==> config.mk <==
export PLATFORM = ihp-sg13g2
export DESIGN_NAME = caliptra_apb_arbiter
export DESIGN_NICKNAME = d
export VERILOG_FILES = /design/src/rtl/caliptra_apb_arb_pkg.sv /design/src/rtl/caliptra_rr_arb2.sv /design/src/rtl/caliptra_apb_arbiter.sv
export SDC_FILE = /design/constraint.sdc
export NUM_CORES = 1
export LEC_CHECK = 0
export ABC_AREA = 1
export BUFFER_PORTS_ARGS = -buffer_cell sg13g2_buf_4
export CAP_MARGIN = 20
export CELL_PAD_IN_SITES_DETAIL_PLACEMENT = 1
export CELL_PAD_IN_SITES_GLOBAL_PLACEMENT = 1
export CORE_UTILIZATION = 34
export DETAILED_ROUTE_END_ITERATION = 10
export PLACE_DENSITY_LB_ADDON = 0.3
export SLEW_MARGIN = 20
export SYNTH_ARGS = -nofsm -noshare
export SYNTH_HDL_FRONTEND = slang
export SYNTH_SLANG_ARGS = --single-unit
==> constraint.sdc <==
create_clock -name core_clk -period 1.04 [get_ports core_clk]
set_clock_uncertainty 0.2 [all_clocks]
set_input_delay 0.104 -clock core_clk [delete_from_list [all_inputs] [get_ports core_clk]]
set_output_delay 0.104 -clock core_clk [all_outputs]
set_load 0.02 [all_outputs]
==> src/rtl/caliptra_apb_arb_pkg.sv <==
// Shared types and constants for the two-requester Caliptra APB arbiter.
package caliptra_apb_arb_pkg;

    localparam int PKG_ADDR_W = 32;
    localparam int PKG_DATA_W = 32;
    localparam int PKG_USER_W = 32;

    // Read data returned to a requester whose transfer was cut short by the watchdog.
    localparam logic [31:0] TIMEOUT_RDATA = 32'hDEAD_0A0B;

    typedef enum logic [1:0] {
        IDLE   = 2'd0,
        SETUP  = 2'd1,
        ACCESS = 2'd2,
        RESP   = 2'd3
    } arb_state_e;

    typedef struct packed {
        logic [PKG_ADDR_W-1:0] paddr;
        logic                  pwrite;
        logic [PKG_DATA_W-1:0] pwdata;
        logic [2:0]            pprot;
        logic [PKG_USER_W-1:0] pauser;
    } apb_req_t;

endpackage

==> src/rtl/caliptra_rr_arb2.sv <==
// Combinational two-way round-robin pick; the caller owns the last_grant register.
module caliptra_rr_arb2 (
    input  logic [1:0] req,
    input  logic       last_grant,
    output logic       gnt_valid,
    output logic       gnt_idx
);

    always_comb begin
        gnt_valid = |req;
        gnt_idx   = 1'b0;
        case (req)
            2'b01:   gnt_idx = 1'b0;
            2'b10:   gnt_idx = 1'b1;
            2'b11:   gnt_idx = ~last_grant;
            default: gnt_idx = 1'b0;
        endcase
    end

endmodule

==> src/rtl/caliptra_apb_arbiter.sv <==
// Shares the Caliptra APB slave port between two APB masters, one transfer at a time.
// Optional ACCESS-phase watchdog enabled by defining CALIPTRA_APB_ARB_TIMEOUT_EN.
module caliptra_apb_arbiter
    import caliptra_apb_arb_pkg::*;
#(
    parameter int ADDR_W         = 32,
    parameter int DATA_W         = 32,
    parameter int USER_W         = 32,
    parameter int TIMEOUT_CYCLES = 1024
) (
    input  logic              core_clk,
    input  logic              core_rst,
    input  logic              s0_psel,
    input  logic              s0_penable,
    input  logic              s0_pwrite,
    input  logic [ADDR_W-1:0] s0_paddr,
    input  logic [DATA_W-1:0] s0_pwdata,
    input  logic [2:0]        s0_pprot,
    input  logic [USER_W-1:0] s0_pauser,
    output logic [DATA_W-1:0] s0_prdata,
    output logic              s0_pready,
    output logic              s0_pslverr,
    input  logic              s1_psel,
    input  logic              s1_penable,
    input  logic              s1_pwrite,
    input  logic [ADDR_W-1:0] s1_paddr,
    input  logic [DATA_W-1:0] s1_pwdata,
    input  logic [2:0]        s1_pprot,
    input  logic [USER_W-1:0] s1_pauser,
    output logic [DATA_W-1:0] s1_prdata,
    output logic              s1_pready,
    output logic              s1_pslverr,
    output logic              m_psel,
    output logic              m_penable,
    output logic              m_pwrite,
    output logic [ADDR_W-1:0] m_paddr,
    output logic [DATA_W-1:0] m_pwdata,
    output logic [2:0]        m_pprot,
    output logic [USER_W-1:0] m_pauser,
    input  logic [DATA_W-1:0] m_prdata,
    input  logic              m_pready,
    input  logic              m_pslverr,
    output logic              arb_busy,
    output logic              arb_grant
);

    arb_state_e  state_reg, state_next;
    apb_req_t    req_reg;
    apb_req_t    req_in [2];
    logic        last_grant_reg;
    logic        arb_grant_reg;
    logic        m_psel_reg, m_penable_reg;
    logic        gnt_valid, gnt_idx;
    logic        timeout_hit;
    logic        rsp_fire;
    logic        rsp_err;
    logic [DATA_W-1:0] rsp_rdata;
    logic              pready_reg  [2];
    logic              pslverr_reg [2];
    logic [DATA_W-1:0] prdata_reg  [2];

    // Requester penable carries no arbitration meaning; the requester owns its protocol.
    logic unused_penable;
    assign unused_penable = s0_penable ^ s1_penable;

    assign req_in[0] = '{paddr: PKG_ADDR_W'(s0_paddr), pwrite: s0_pwrite,
                         pwdata: PKG_DATA_W'(s0_pwdata), pprot: s0_pprot,
                         pauser: PKG_USER_W'(s0_pauser)};
    assign req_in[1] = '{paddr: PKG_ADDR_W'(s1_paddr), pwrite: s1_pwrite,
                         pwdata: PKG_DATA_W'(s1_pwdata), pprot: s1_pprot,
                         pauser: PKG_USER_W'(s1_pauser)};

    caliptra_rr_arb2 u_rr (
        .req        ({s1_psel, s0_psel}),
        .last_grant (last_grant_reg),
        .gnt_valid  (gnt_valid),
        .gnt_idx    (gnt_idx)
    );

`ifdef CALIPTRA_APB_ARB_TIMEOUT_EN
    localparam int CNT_W = $clog2(TIMEOUT_CYCLES) + 1;
    logic [CNT_W-1:0] tmo_cnt_reg;

    always_ff @(posedge core_clk) begin
        if (core_rst || state_reg == SETUP) begin
            tmo_cnt_reg <= '0;
        end else if (state_reg == ACCESS && !m_pready) begin
            tmo_cnt_reg <= tmo_cnt_reg + 1'b1;
        end
    end

    assign timeout_hit = (state_reg == ACCESS) && !m_pready &&
                         (tmo_cnt_reg == CNT_W'(TIMEOUT_CYCLES - 1));
`else
    assign timeout_hit = 1'b0;
`endif

    always_ff @(posedge core_clk) begin
        if (core_rst) begin
            state_reg <= IDLE;
        end else begin
            state_reg <= state_next;
        end
    end

    always_comb begin
        state_next = state_reg;
        case (state_reg)
            IDLE:    if (gnt_valid) state_next = SETUP;
            SETUP:   state_next = ACCESS;
            ACCESS:  if (m_pready || timeout_hit) state_next = RESP;
            RESP:    state_next = IDLE;
            default: state_next = IDLE;
        endcase
    end

    // A real slave response always beats a watchdog expiry in the same cycle.
    assign rsp_fire  = (state_reg == ACCESS) && (m_pready || timeout_hit);
    assign rsp_rdata = m_pready ? m_prdata : DATA_W'(TIMEOUT_RDATA);
    assign rsp_err   = m_pready ? m_pslverr : 1'b1;

    always_ff @(posedge core_clk) begin
        if (core_rst) begin
            req_reg        <= '0;
            last_grant_reg <= 1'b1;
            arb_grant_reg  <= 1'b0;
            m_psel_reg     <= 1'b0;
            m_penable_reg  <= 1'b0;
        end else begin
            if (state_reg == IDLE && gnt_valid) begin
                req_reg        <= req_in[gnt_idx];
                last_grant_reg <= gnt_idx;
                arb_grant_reg  <= gnt_idx;
            end
            m_psel_reg    <= (state_next == SETUP) || (state_next == ACCESS);
            m_penable_reg <= (state_next == ACCESS);
        end
    end

    // Response registers per requester; data and error stay zero outside the pready pulse.
    generate
        for (genvar gi = 0; gi < 2; gi++) begin : g_rsp
            always_ff @(posedge core_clk) begin
                if (core_rst) begin
                    pready_reg[gi]  <= 1'b0;
                    pslverr_reg[gi] <= 1'b0;
                    prdata_reg[gi]  <= '0;
                end else if (rsp_fire && arb_grant_reg == 1'(gi)) begin
                    pready_reg[gi]  <= 1'b1;
                    pslverr_reg[gi] <= rsp_err;
                    prdata_reg[gi]  <= rsp_rdata;
                end else begin
                    pready_reg[gi]  <= 1'b0;
                    pslverr_reg[gi] <= 1'b0;
                    prdata_reg[gi]  <= '0;
                end
            end
        end
    endgenerate

    assign m_psel     = m_psel_reg;
    assign m_penable  = m_penable_reg;
    assign m_pwrite   = req_reg.pwrite;
    assign m_paddr    = ADDR_W'(req_reg.paddr);
    assign m_pwdata   = DATA_W'(req_reg.pwdata);
    assign m_pprot    = req_reg.pprot;
    assign m_pauser   = USER_W'(req_reg.pauser);
    assign s0_pready  = pready_reg[0];
    assign s0_pslverr = pslverr_reg[0];
    assign s0_prdata  = prdata_reg[0];
    assign s1_pready  = pready_reg[1];
    assign s1_pslverr = pslverr_reg[1];
    assign s1_prdata  = prdata_reg[1];
    assign arb_busy   = (state_reg != IDLE);
    assign arb_grant  = arb_grant_reg;

endmodule

==> results.cfg, run 1 <==
[final_layout]
layout-drive-gt1-share_pct = 44.4
layout.nets = 2317
largest_reg_flops = 64
fillers = 2912
antenna_cells = 0
syn_to_final_growth_pct = 100

[routing]
viasPerCell = 5.56
drc = 0
dr.pass1.iters = 5
drt_wl_total_um = 78800
first_iter_violations = 925
avgRoutedWirePerCell_um = 37.7
vias = 11600
drtAntennaViolNets = 0

[timing]
holdWs_ns = -0.0622
setup_violations = 171
grt_setup_unrepaired = true
fmax_mhz = 789
post-route-min-period_ns = 1.27
relSlewSlack_pct = 92.4
drv_fanout = 1
hold_viol_final = 9
worst_slew_pin_slew_ns = 0.191
fin_crit_sh_pct = 122
maxSlewViolCount = 0
setup_ws_ns = -0.227

[placement]
io_buffers = 409
pre_cts_ws_ns = -0.188
dpl.hpwl_um = 42000
place.gp.congestion = 0.588

[yosys]
yosysTopAreaCell = dfrbpq_1
yosysSeqAreaShare_pct = 51.1
syn_avg_cell_area_sq_um = 15.4
synth_cell_types = 19
ys_top_cells_by_count = 322 x nand2_1, 174 x dfrbpq_1, 102 x nand3_1, 101 x nand2b_1, 101 x nor2_1
synthCells = 1085
synth_most_common_cell = nand2_1
synth-main-ff-cell = dfrbpq_1
syn-cell-area_sq_um = 16700
ys_warn_count = 1
yosys.area.top_type_share_pct = 51.1
synthTopCellsByArea = dfrbpq_1 51%, nand2_1 14%, nand3_1 5.6%
synth-seq-cells = 174

[worst_setup_path]
crit_buf_inv = 4
critPathLaunch = state_reg[0]$_SDFF_PP0_
rr_worst_depth = 9
crit_path_top_delay_cell = dfrbpq_2
path_depth = 9
critical_path_arrival_ns = 1.33
cp.required_ns = 1.10
worst-path-max-fanout = 5
cpLargestDelayFamily = simple AND/OR/NAND/NOR gates
cp_cell_sequence = nor2_2, inv_2, nor2_2, buf_8, buf_1, buf_8, nand2_2, nor2b_2, nor2_2
crit_path_start_kind = flip-flop
crit_path_max_incr_delay_ns = 0.18
crit_end = m_pwdata[1]$_SDFFE_PP0P_
crit-reg2reg-capture = m_pwdata[1]$_SDFFE_PP0P_
rrSetupSlack_ns = -0.23
worstSetupPathType = flip-flop to flip-flop
end_kind = flip-flop
r2r-start = state_reg[0]$_SDFF_PP0_
crit_path_frequent_cell = nor2_2

[global_route]
grt_pass1_vias = 12000
grt_pass1_wl_um = 105000
grt-ovfl-total = 0
grt_max_degree = 17
globalRouteTotalUtil_pct = 14.5
antenna_found_initial = 0

[worst_hold_path]
hp-class = input port to flip-flop
min_from = m_pready
worstHoldPathCells = 5

[clock_network]
clock-sinks = 174
clockBufferDepth = 3
clockRootBuffer = buf_8
cts.htree.levels = 5
cts_tree = built
clock_latency_ns = 0.37
path_clk_slew_ns = 0.03
cts_made_buffers = 49

[floorplan]
die_x_um = 256
fp.dieArea_sq_um = 65800
die_height_um = 256
core_sq_um = 48400
ios = 412
num_tap_cells = 0
fp-row-count = 58
start_util_pct = 34.4

[status]
status = finished with violations
violations = negative hold slack, max-fanout violations, negative setup slack

[power_and_ir_drop]
irDropWorstVdd_v = 0.0142
power_leakage_nw = 1110
powerDensity_nw_per_um2 = 767

[flow_run]
drv_cap = 0
[report_power, final]
part	internal [mW]	total, mW	switching [mW]
Clock	4.61	7.18	2.57
Combinational	4.47	8.00	3.52
Sequential	10.1	10.4	0.324
[cell families after synthesis]
logic type	count (synthesis)	synth area share, %
AOI/OAI and AO/OA	37	2.86
xor gates and xnor gates	1	0.0871
buffers and inverters	107	8.44
DFF	174	51.1
other	1	0.0435
and+or+nand+nor	765	37.4
[stage by stage]
stage	area, sq um	TNS [ns]	utilization [%]	total power, mW	cells
after floorplan	17900	0	-	13.0	1258
after global placement	24800	-16.70	51.2	15.4	1738
after detailed placement	24800	-21.41	51.2	15.5	1738
after CTS	32400	-18.03	66.9	24.3	2063
after global routing	33400	-35.94	68.9	26.4	2089
final	33400	-28.22	68.9	25.6	2089
[worst min-delay path: stages]
cell     delay (ns)
buf_4          0.06
nand3_1        0.07
buf_1          0.07
buf_1          0.09
a21oi_2        0.07
[worst min path at each step]
stage                                         to
floorplan            prdata_reg[0][0]$_SDFF_PP0_
global placement          arb_grant$_SDFFE_PP0P_
detailed placement        arb_grant$_SDFFE_PP0P_
CTS                 prdata_reg[0][18]$_SDFF_PP0_
global route             state_reg[0]$_SDFF_PP0_
finish                   state_reg[0]$_SDFF_PP0_
[per-layer routing]
layer / vias up / GRT usage (%) / routed length (um) / share of wire, %
Metal5: - / 0 / 28 / 0.036
Metal4: 4 / 1.94 / 6390 / 8.1
Metal3: 538 / 19.2 / 28700 / 36
Metal2: 5760 / 39.3 / 43600 / 55
Metal1: 5310 / - / - / -
[cell type report]
cell class | instances | area (sq um) | share of cell area (%)
clock buffer | 49 | 1500 | 4.51
clock inverter | 14 | 76.2 | 0.228
inverter | 24 | 145 | 0.435
multi-input combinational | 803 | 7580 | 22.7
sequential | 174 | 8570 | 25.7
tie | 174 | 1260 | 3.78
timing repair buffer | 851 | 14200 | 42.7
[placed cells by master, fill, tap and decap left out]
cell / n
a21oi_2: 37
nand2b_2: 2
dfrbpq_2: 24
buf_16: 57
nor2_2: 68
nor2b_1: 37
inv_1: 34
dlygate4sd3_1: 238
xor2_1: 1
buf_8: 117
nand2_1: 204
nor2_1: 69
buf_4: 400
nor2b_2: 63
buf_2: 36
tiehi: 174
dfrbpq_1: 150
buf_1: 52
inv_2: 2
and2_1: 1
nand2b_1: 99
nand2_2: 120
nand3_1: 102
inv_4: 2
[what timing repair did]
item	in CTS	in global routing
hold endpoints to repair	174	17
pin swaps	64	56
resized for setup	265	177
hold buffers	237	1
setup buffers	25	37
setup endpoints to repair	174	205
Power figures use the tool's default switching activity.
==> inputs of run 2 (changes only) <==
ABC_AREA = unset   (was 1)
==> run 2 against run 1 <==
  * The flow still finishes with violations (negative hold slack, max-fanout violations, negative setup slack)
  * Fmax shrank 9.3%
  * Wire length increased by 5.4%
  * Largest power group unchanged
  * Non-clock buffer count rose by 78
  * Die area decreased by 3.5%
  * Via count is 8.1% higher
  * Register-to-register slack worse by 0.13 ns
  * Sequential power barely moved
  * Worst setup slack got worse by 0.13 ns
  * Highest routed layer unchanged
  * Utilization rose by 1.6 points
  * Largest cell class unchanged
  * Sequential share of layout area increased by 0.49 points
  * Sequential cell count unchanged
==> results.cfg, run 2 <==
[status]
status = finished with violations
violations = negative hold slack, max-fanout violations, negative setup slack

[worst_setup_path]
critPathLaunch = state_reg[1]$_SDFF_PP0_
r2r-start = state_reg[1]$_SDFF_PP0_
rrSetupSlack_ns = -0.36
crit_buf_inv = 5
cpLargestDelayFamily = buffers and inverters
crit_end = m_pauser[19]$_SDFFE_PP0P_
critical_path_arrival_ns = 1.40
cp_cell_sequence = nor2_2, buf_2, inv_4, buf_16, buf_16, buf_16, a221oi_1, a221oi_1
end_kind = flip-flop
path_depth = 8
worstSetupPathType = flip-flop to flip-flop
cp.required_ns = 1.05
crit_path_frequent_cell = buf_16
worst-path-max-fanout = 6
crit_path_max_incr_delay_ns = 0.20
rr_worst_depth = 8
crit_path_start_kind = flip-flop
crit-reg2reg-capture = m_pauser[19]$_SDFFE_PP0P_
crit_path_top_delay_cell = a221oi_1

[routing]
drtAntennaViolNets = 0
avgRoutedWirePerCell_um = 42.2
drc = 0
first_iter_violations = 1222
dr.pass1.iters = 4
viasPerCell = 6.37
drt_wl_total_um = 83000
vias = 12500

[clock_network]
path_clk_slew_ns = 0.03
cts.htree.levels = 5
clock-sinks = 174
clock_latency_ns = 0.37
clockRootBuffer = buf_8
cts_made_buffers = 49
clockBufferDepth = 3
cts_tree = built

[flow_run]
drv_cap = 0

[global_route]
metal2_usage_pct = 41.7
grt_pass1_vias = 12300
use_metal3_pct = 20.4
use_metal4_pct = 1.85
grt_max_degree = 17
grt-ovfl-total = 0
antenna_found_initial = 1
globalRouteTotalUtil_pct = 15.4
busiest_layer = Metal2
grt_pass1_wl_um = 107000

[yosys]
yosys.area.top_type_share_pct = 53.3
synth-seq-cells = 174
syn_avg_cell_area_sq_um = 17.5
synth_most_common_cell = a221oi_1
synthTopCellsByArea = dfrbpq_1 53%, a221oi_1 18%, o21ai_1 5.8%
yosysSeqAreaShare_pct = 53.3
ys_top_cells_by_count = 200 x a221oi_1, 174 x dfrbpq_1, 104 x inv_1, 103 x o21ai_1, 102 x and2_1
synth-main-ff-cell = dfrbpq_1
syn-cell-area_sq_um = 16000
synth_cell_types = 22
yosysTopAreaCell = dfrbpq_1
synthCells = 916
ys_warn_count = 1

[timing]
relSlewSlack_pct = 88.6
setup_violations = 172
maxSlewViolCount = 0
holdWs_ns = -0.0503
post-route-min-period_ns = 1.40
setup_ws_ns = -0.356
hold_viol_final = 14
grt_setup_unrepaired = true
fmax_mhz = 716
fin_crit_sh_pct = 134
drv_fanout = 1
worst_slew_pin_slew_ns = 0.286

[floorplan]
start_util_pct = 34.3
die_height_um = 252
core_sq_um = 46600
fp.dieArea_sq_um = 63400
die_x_um = 252
num_tap_cells = 0
fp-row-count = 57
ios = 412

[final_layout]
layout-drive-gt1-share_pct = 36.2
multi_input_area_sq_um = 5800
largest_reg_flops = 64
stdcell_count = 1969
layout.nets = 2196
syn_to_final_growth_pct = 106
fin_util_pct = 70.5
layout_commonest_cell = buf_4
register_area_sq_um = 8610
final_cell_mix = 403 x buf_4, 262 x dlygate4sd3_1, 200 x a221oi_1, 174 x tiehi, 146 x buf_8
fillers = 2743

[power_and_ir_drop]
irDropWorstVdd_v = 0.0381
power_leakage_nw = 1040
power_mw = 23.5
powerDensity_nw_per_um2 = 714

[placement]
dp_cells = 1612
place.gp.congestion = 0.592
io_buffers = 409
dpl.hpwl_um = 45500

[worst_hold_path]
hp-class = input port to flip-flop
## run 2: cell count changes in the layout (fill, tap and decap cells not counted), sizes merged, moves of 24 or more
cell / change
a221oi: +200
inv: +82
and2: +101
nor2b: -81
o21ai: +103
nor2: -69
nand3: -99
buf: +54
nand2b: -98
a21oi: -34
dlygate4sd3: +24
nand2: -306
## run 2: where the power goes
group | switching, mW | internal, mW | total [mW]
Clock | 2.59 | 4.61 | 7.20
Sequential | 0.316 | 9.87 | 10.2
Combinational | 2.68 | 3.44 | 6.12
Total | 5.59 | 17.9 | 23.5
## run 2: worst min-delay path by stage
| stage | startpoint | endpoint | slack [ns] | depth (start not counted) |
|---|---|---|---|---|
| after floorplan | m_prdata[10] | prdata_reg[0][10]$_SDFF_PP0_ | 0.002 | 2 |
| after global placement | m_prdata[29] | prdata_reg[0][29]$_SDFF_PP0_ | 0.07 | 3 |
| after detailed placement | m_prdata[5] | prdata_reg[0][5]$_SDFF_PP0_ | 0.07 | 3 |
| after CTS | m_pready | prdata_reg[0][29]$_SDFF_PP0_ | -0.17 | 4 |
| after global routing | m_pready | prdata_reg[1][24]$_SDFF_PP0_ | -0.05 | 5 |
| final | m_pready | prdata_reg[1][24]$_SDFF_PP0_ | -0.05 | 5 |
## run 2: per-stage QoR
step / area, sq um / TNS, ns / setup WS, ns
2_1_floorplan: 17200 / 0 / 0.0145
3_3_place_gp: 25300 / -16.66 / -0.178
3_5_place_dp: 25300 / -19.90 / -0.213
4_1_cts: 31400 / -20.03 / -0.218
5_1_grt: 32900 / -42.45 / -0.402
6_report: 32900 / -30.71 / -0.356
## run 2: routing by layer
layer   wire length, um  share of wire (%)  vias up
Metal5               47              0.057        -
Metal3            30600                 37      845
Metal4             7240                8.7       11
Metal1                -                  -     5385
Metal2            45100                 54     6307
## run 2: final cells by class
| cell class | count | area share, % |
|---|---|---|
| antenna | 1 | 0.0165 |
| clock buffer | 49 | 4.57 |
| inverter | 106 | 1.78 |
| timing repair buffer | 929 | 45.8 |
| clock inverter | 14 | 0.232 |
| multi-input combinational | 522 | 17.6 |
| sequential | 174 | 26.2 |
| tie | 174 | 3.84 |
## run 2: repair_timing
action	CTS	global route
setup buffers	10	25
endpoints found under the hold margin	173	34
hold buffers	261	1
gates resized for setup	39	173
endpoints found under the setup margin	165	232
pin swaps	40	81
## run 2: kinds of logic after synthesis
group | Yosys count | share of synthesized area, %
flops | 174 | 53.3
simple gates | 215 | 11.3
buf+inv | 219 | 11.1
compound gates | 307 | 24.2
other cells | 1 | 0.0454
## run 2: worst reg2reg max path, stage by stage, from the launching register on
cell	delay (ns)
dfrbpq_2	0.19
nor2_2	0.08
buf_2	0.10
inv_4	0.04
buf_16	0.09
buf_16	0.08
buf_16	0.07
a221oi_1	0.18
a221oi_1	0.20
==> inputs of run 3 (changes only) <==
PLACE_DENSITY = 0.87   (was unset)
PLACE_DENSITY_LB_ADDON = unset   (was 0.3)
==> run 3 against run 2 <==
  * The flow still finishes with violations (negative hold slack, max-fanout violations, negative setup slack)
  * Combinational power shrank 2%
  * Register-to-register slack got worse by 0.09 ns
  * Worst setup slack got worse by 0.088 ns
  * Sequential cell count did not move
  * Clock-buffer cell count unchanged
  * Sequential share of layout area grew 0.39 points
  * Largest power group unchanged
==> results.cfg, run 3 (synthesis gave the netlist of run 2 again) <==
[status]
status = finished with violations
violations = negative hold slack, max-fanout violations, negative setup slack

[floorplan]
core_sq_um = 46600
fp-row-count = 57
start_util_pct = 34.3
die_x_um = 252
fp.dieArea_sq_um = 63400
die_height_um = 252
ios = 412
num_tap_cells = 0

[clock_network]
holdBufCountCts = 253
path_clk_slew_ns = 0.03
clockRootBuffer = buf_8
clock-sinks = 174
cts_made_buffers = 49
clockBufferDepth = 3
cts_tree = built
clock_latency_ns = 0.37
cts.htree.levels = 5

[placement]
dp_cells = 1620
pre_cts_ws_ns = -0.290
placed_cell_area_sq_um = 24900
dpl.hpwl_um = 47700
place.gp.congestion = 0.628
io_buffers = 409

[timing]
post-route-min-period_ns = 1.48
setup_ws_ns = -0.445
fmax_mhz = 674
worst_slew_pin_slew_ns = 0.327
relSlewSlack_pct = 86.9
maxSlewViolCount = 0
grt_setup_unrepaired = true
hold_viol_final = 8
holdWs_ns = -0.0900
final.setup.tns_ns = -32.82
setup_violations = 174
drv_fanout = 1
fin_crit_sh_pct = 143

[worst_setup_path]
cpLargestDelayFamily = buffers and inverters
cp.required_ns = 0.99
critical_path_arrival_ns = 1.44
critPathLaunch = state_reg[1]$_SDFF_PP0_
cp_cell_sequence = nor2_2, nand2b_1, buf_4, buf_4, buf_8, a221oi_1
worst-path-max-fanout = 7
end_kind = flip-flop
crit_path_frequent_cell = buf_4
crit_path_max_incr_delay_ns = 0.31
crit_buf_inv = 3
crit_path_start_kind = flip-flop
r2r-start = state_reg[1]$_SDFF_PP0_
worstSetupPathType = flip-flop to flip-flop
crit_path_top_delay_cell = a221oi_1

[global_route]
grt_pass1_vias = 12500
grt_max_degree = 17
grt_pass1_wl_um = 115000
antenna_found_initial = 0
metal2_usage_pct = 44.3
busiest_layer = Metal2
grt-ovfl-total = 0
use_metal3_pct = 22.9
use_metal4_pct = 2.37
globalRouteTotalUtil_pct = 16.8

[routing]
dr.pass1.iters = 5
drc = 0
viasPerCell = 6.59
avgRoutedWirePerCell_um = 45.6
drt_wl_total_um = 89400
drtAntennaViolNets = 0
vias = 12900
first_iter_violations = 1823

[flow_run]
drv_cap = 0

[final_layout]
final_cell_mix = 431 x buf_4, 253 x dlygate4sd3_1, 200 x a221oi_1, 174 x tiehi, 158 x dfrbpq_1
syn_to_final_growth_pct = 101
largest_reg_flops = 64
layout-drive-gt1-share_pct = 33.8
design_area_sq_um = 32200
antenna_cells = 0
layout_commonest_cell = buf_4
layout.nets = 2189
fillers = 2771
stdcell_count = 1961

[power_and_ir_drop]
power_leakage_nw = 1060
irDropWorstVdd_v = 0.0109
powerDensity_nw_per_um2 = 726

[worst_hold_path]
hp-class = input port to flip-flop
min_from = m_pready
==> run 3: changes by cell type in the layout (fill, tap and decap cells not counted), sizes merged <==
cell,delta
dlygate4sd3,-9
buf,+2
antennanp,-1
==> run 3: layout make-up <==
cell class / count / area, sq um / area share [%]
inverters: 106 / 584 / 1.81
tie cells: 174 / 1260 / 3.92
clock buffers: 49 / 1500 / 4.67
clock inverters: 14 / 76.2 / 0.237
multi-input cells: 522 / 5740 / 17.8
flip-flops and latches: 174 / 8550 / 26.6
repair buffers: 922 / 14500 / 45.0
==> run 3: path summary, 6_finish.rpt <==
check | endpoint | slack (ns) | depth (start not counted)
worst max register to register | m_pwdata[17]$_SDFFE_PP0P_ | -0.44 | 6
worst max-delay path | m_pwdata[17]$_SDFFE_PP0P_ | -0.44 | 6
worst min-delay path | pready_reg[1]$_SDFF_PN0_ | -0.09 | 5
worst min register to register | m_paddr[9]$_SDFFE_PP0P_ | 0.11 | 2
==> run 3: metal layers <==
metal	vias to the layer above	routed length (um)
Metal5	-	371
Metal4	39	9510
Metal3	1078	35000
Metal2	6443	44600
Metal1	5368	-
==> run 3: timing repair <==
item,in CTS,in global routing
pin swaps,77,64
setup buffers,15,19
setup endpoints to repair,172,224
hold endpoints to repair,174,18
gates resized for setup,66,86
==> run 3: report_power, final <==
group          switching [mW]  internal [mW]  total [mW]
registers               0.326           9.83        10.2
logic                    2.76           3.22        5.98
clock network            2.65           4.61        7.26
==> run 3: stage by stage <==
stage	utilization, %	power (mW)
2_1_floorplan	-	11.8
3_5_place_dp	53.4	14.1
5_1_grt	69.1	24.0
3_3_place_gp	53.4	14.0
4_1_cts	67.0	22.2
6_report	69.1	23.4
==> run 3: worst reg2reg max path: cells and delay by family (launching register included) <==
kind	cells	stage delay, ns
simple gates	2	0.26
buf+inv	3	0.32
flops	1	0.19
compound gates	1	0.31
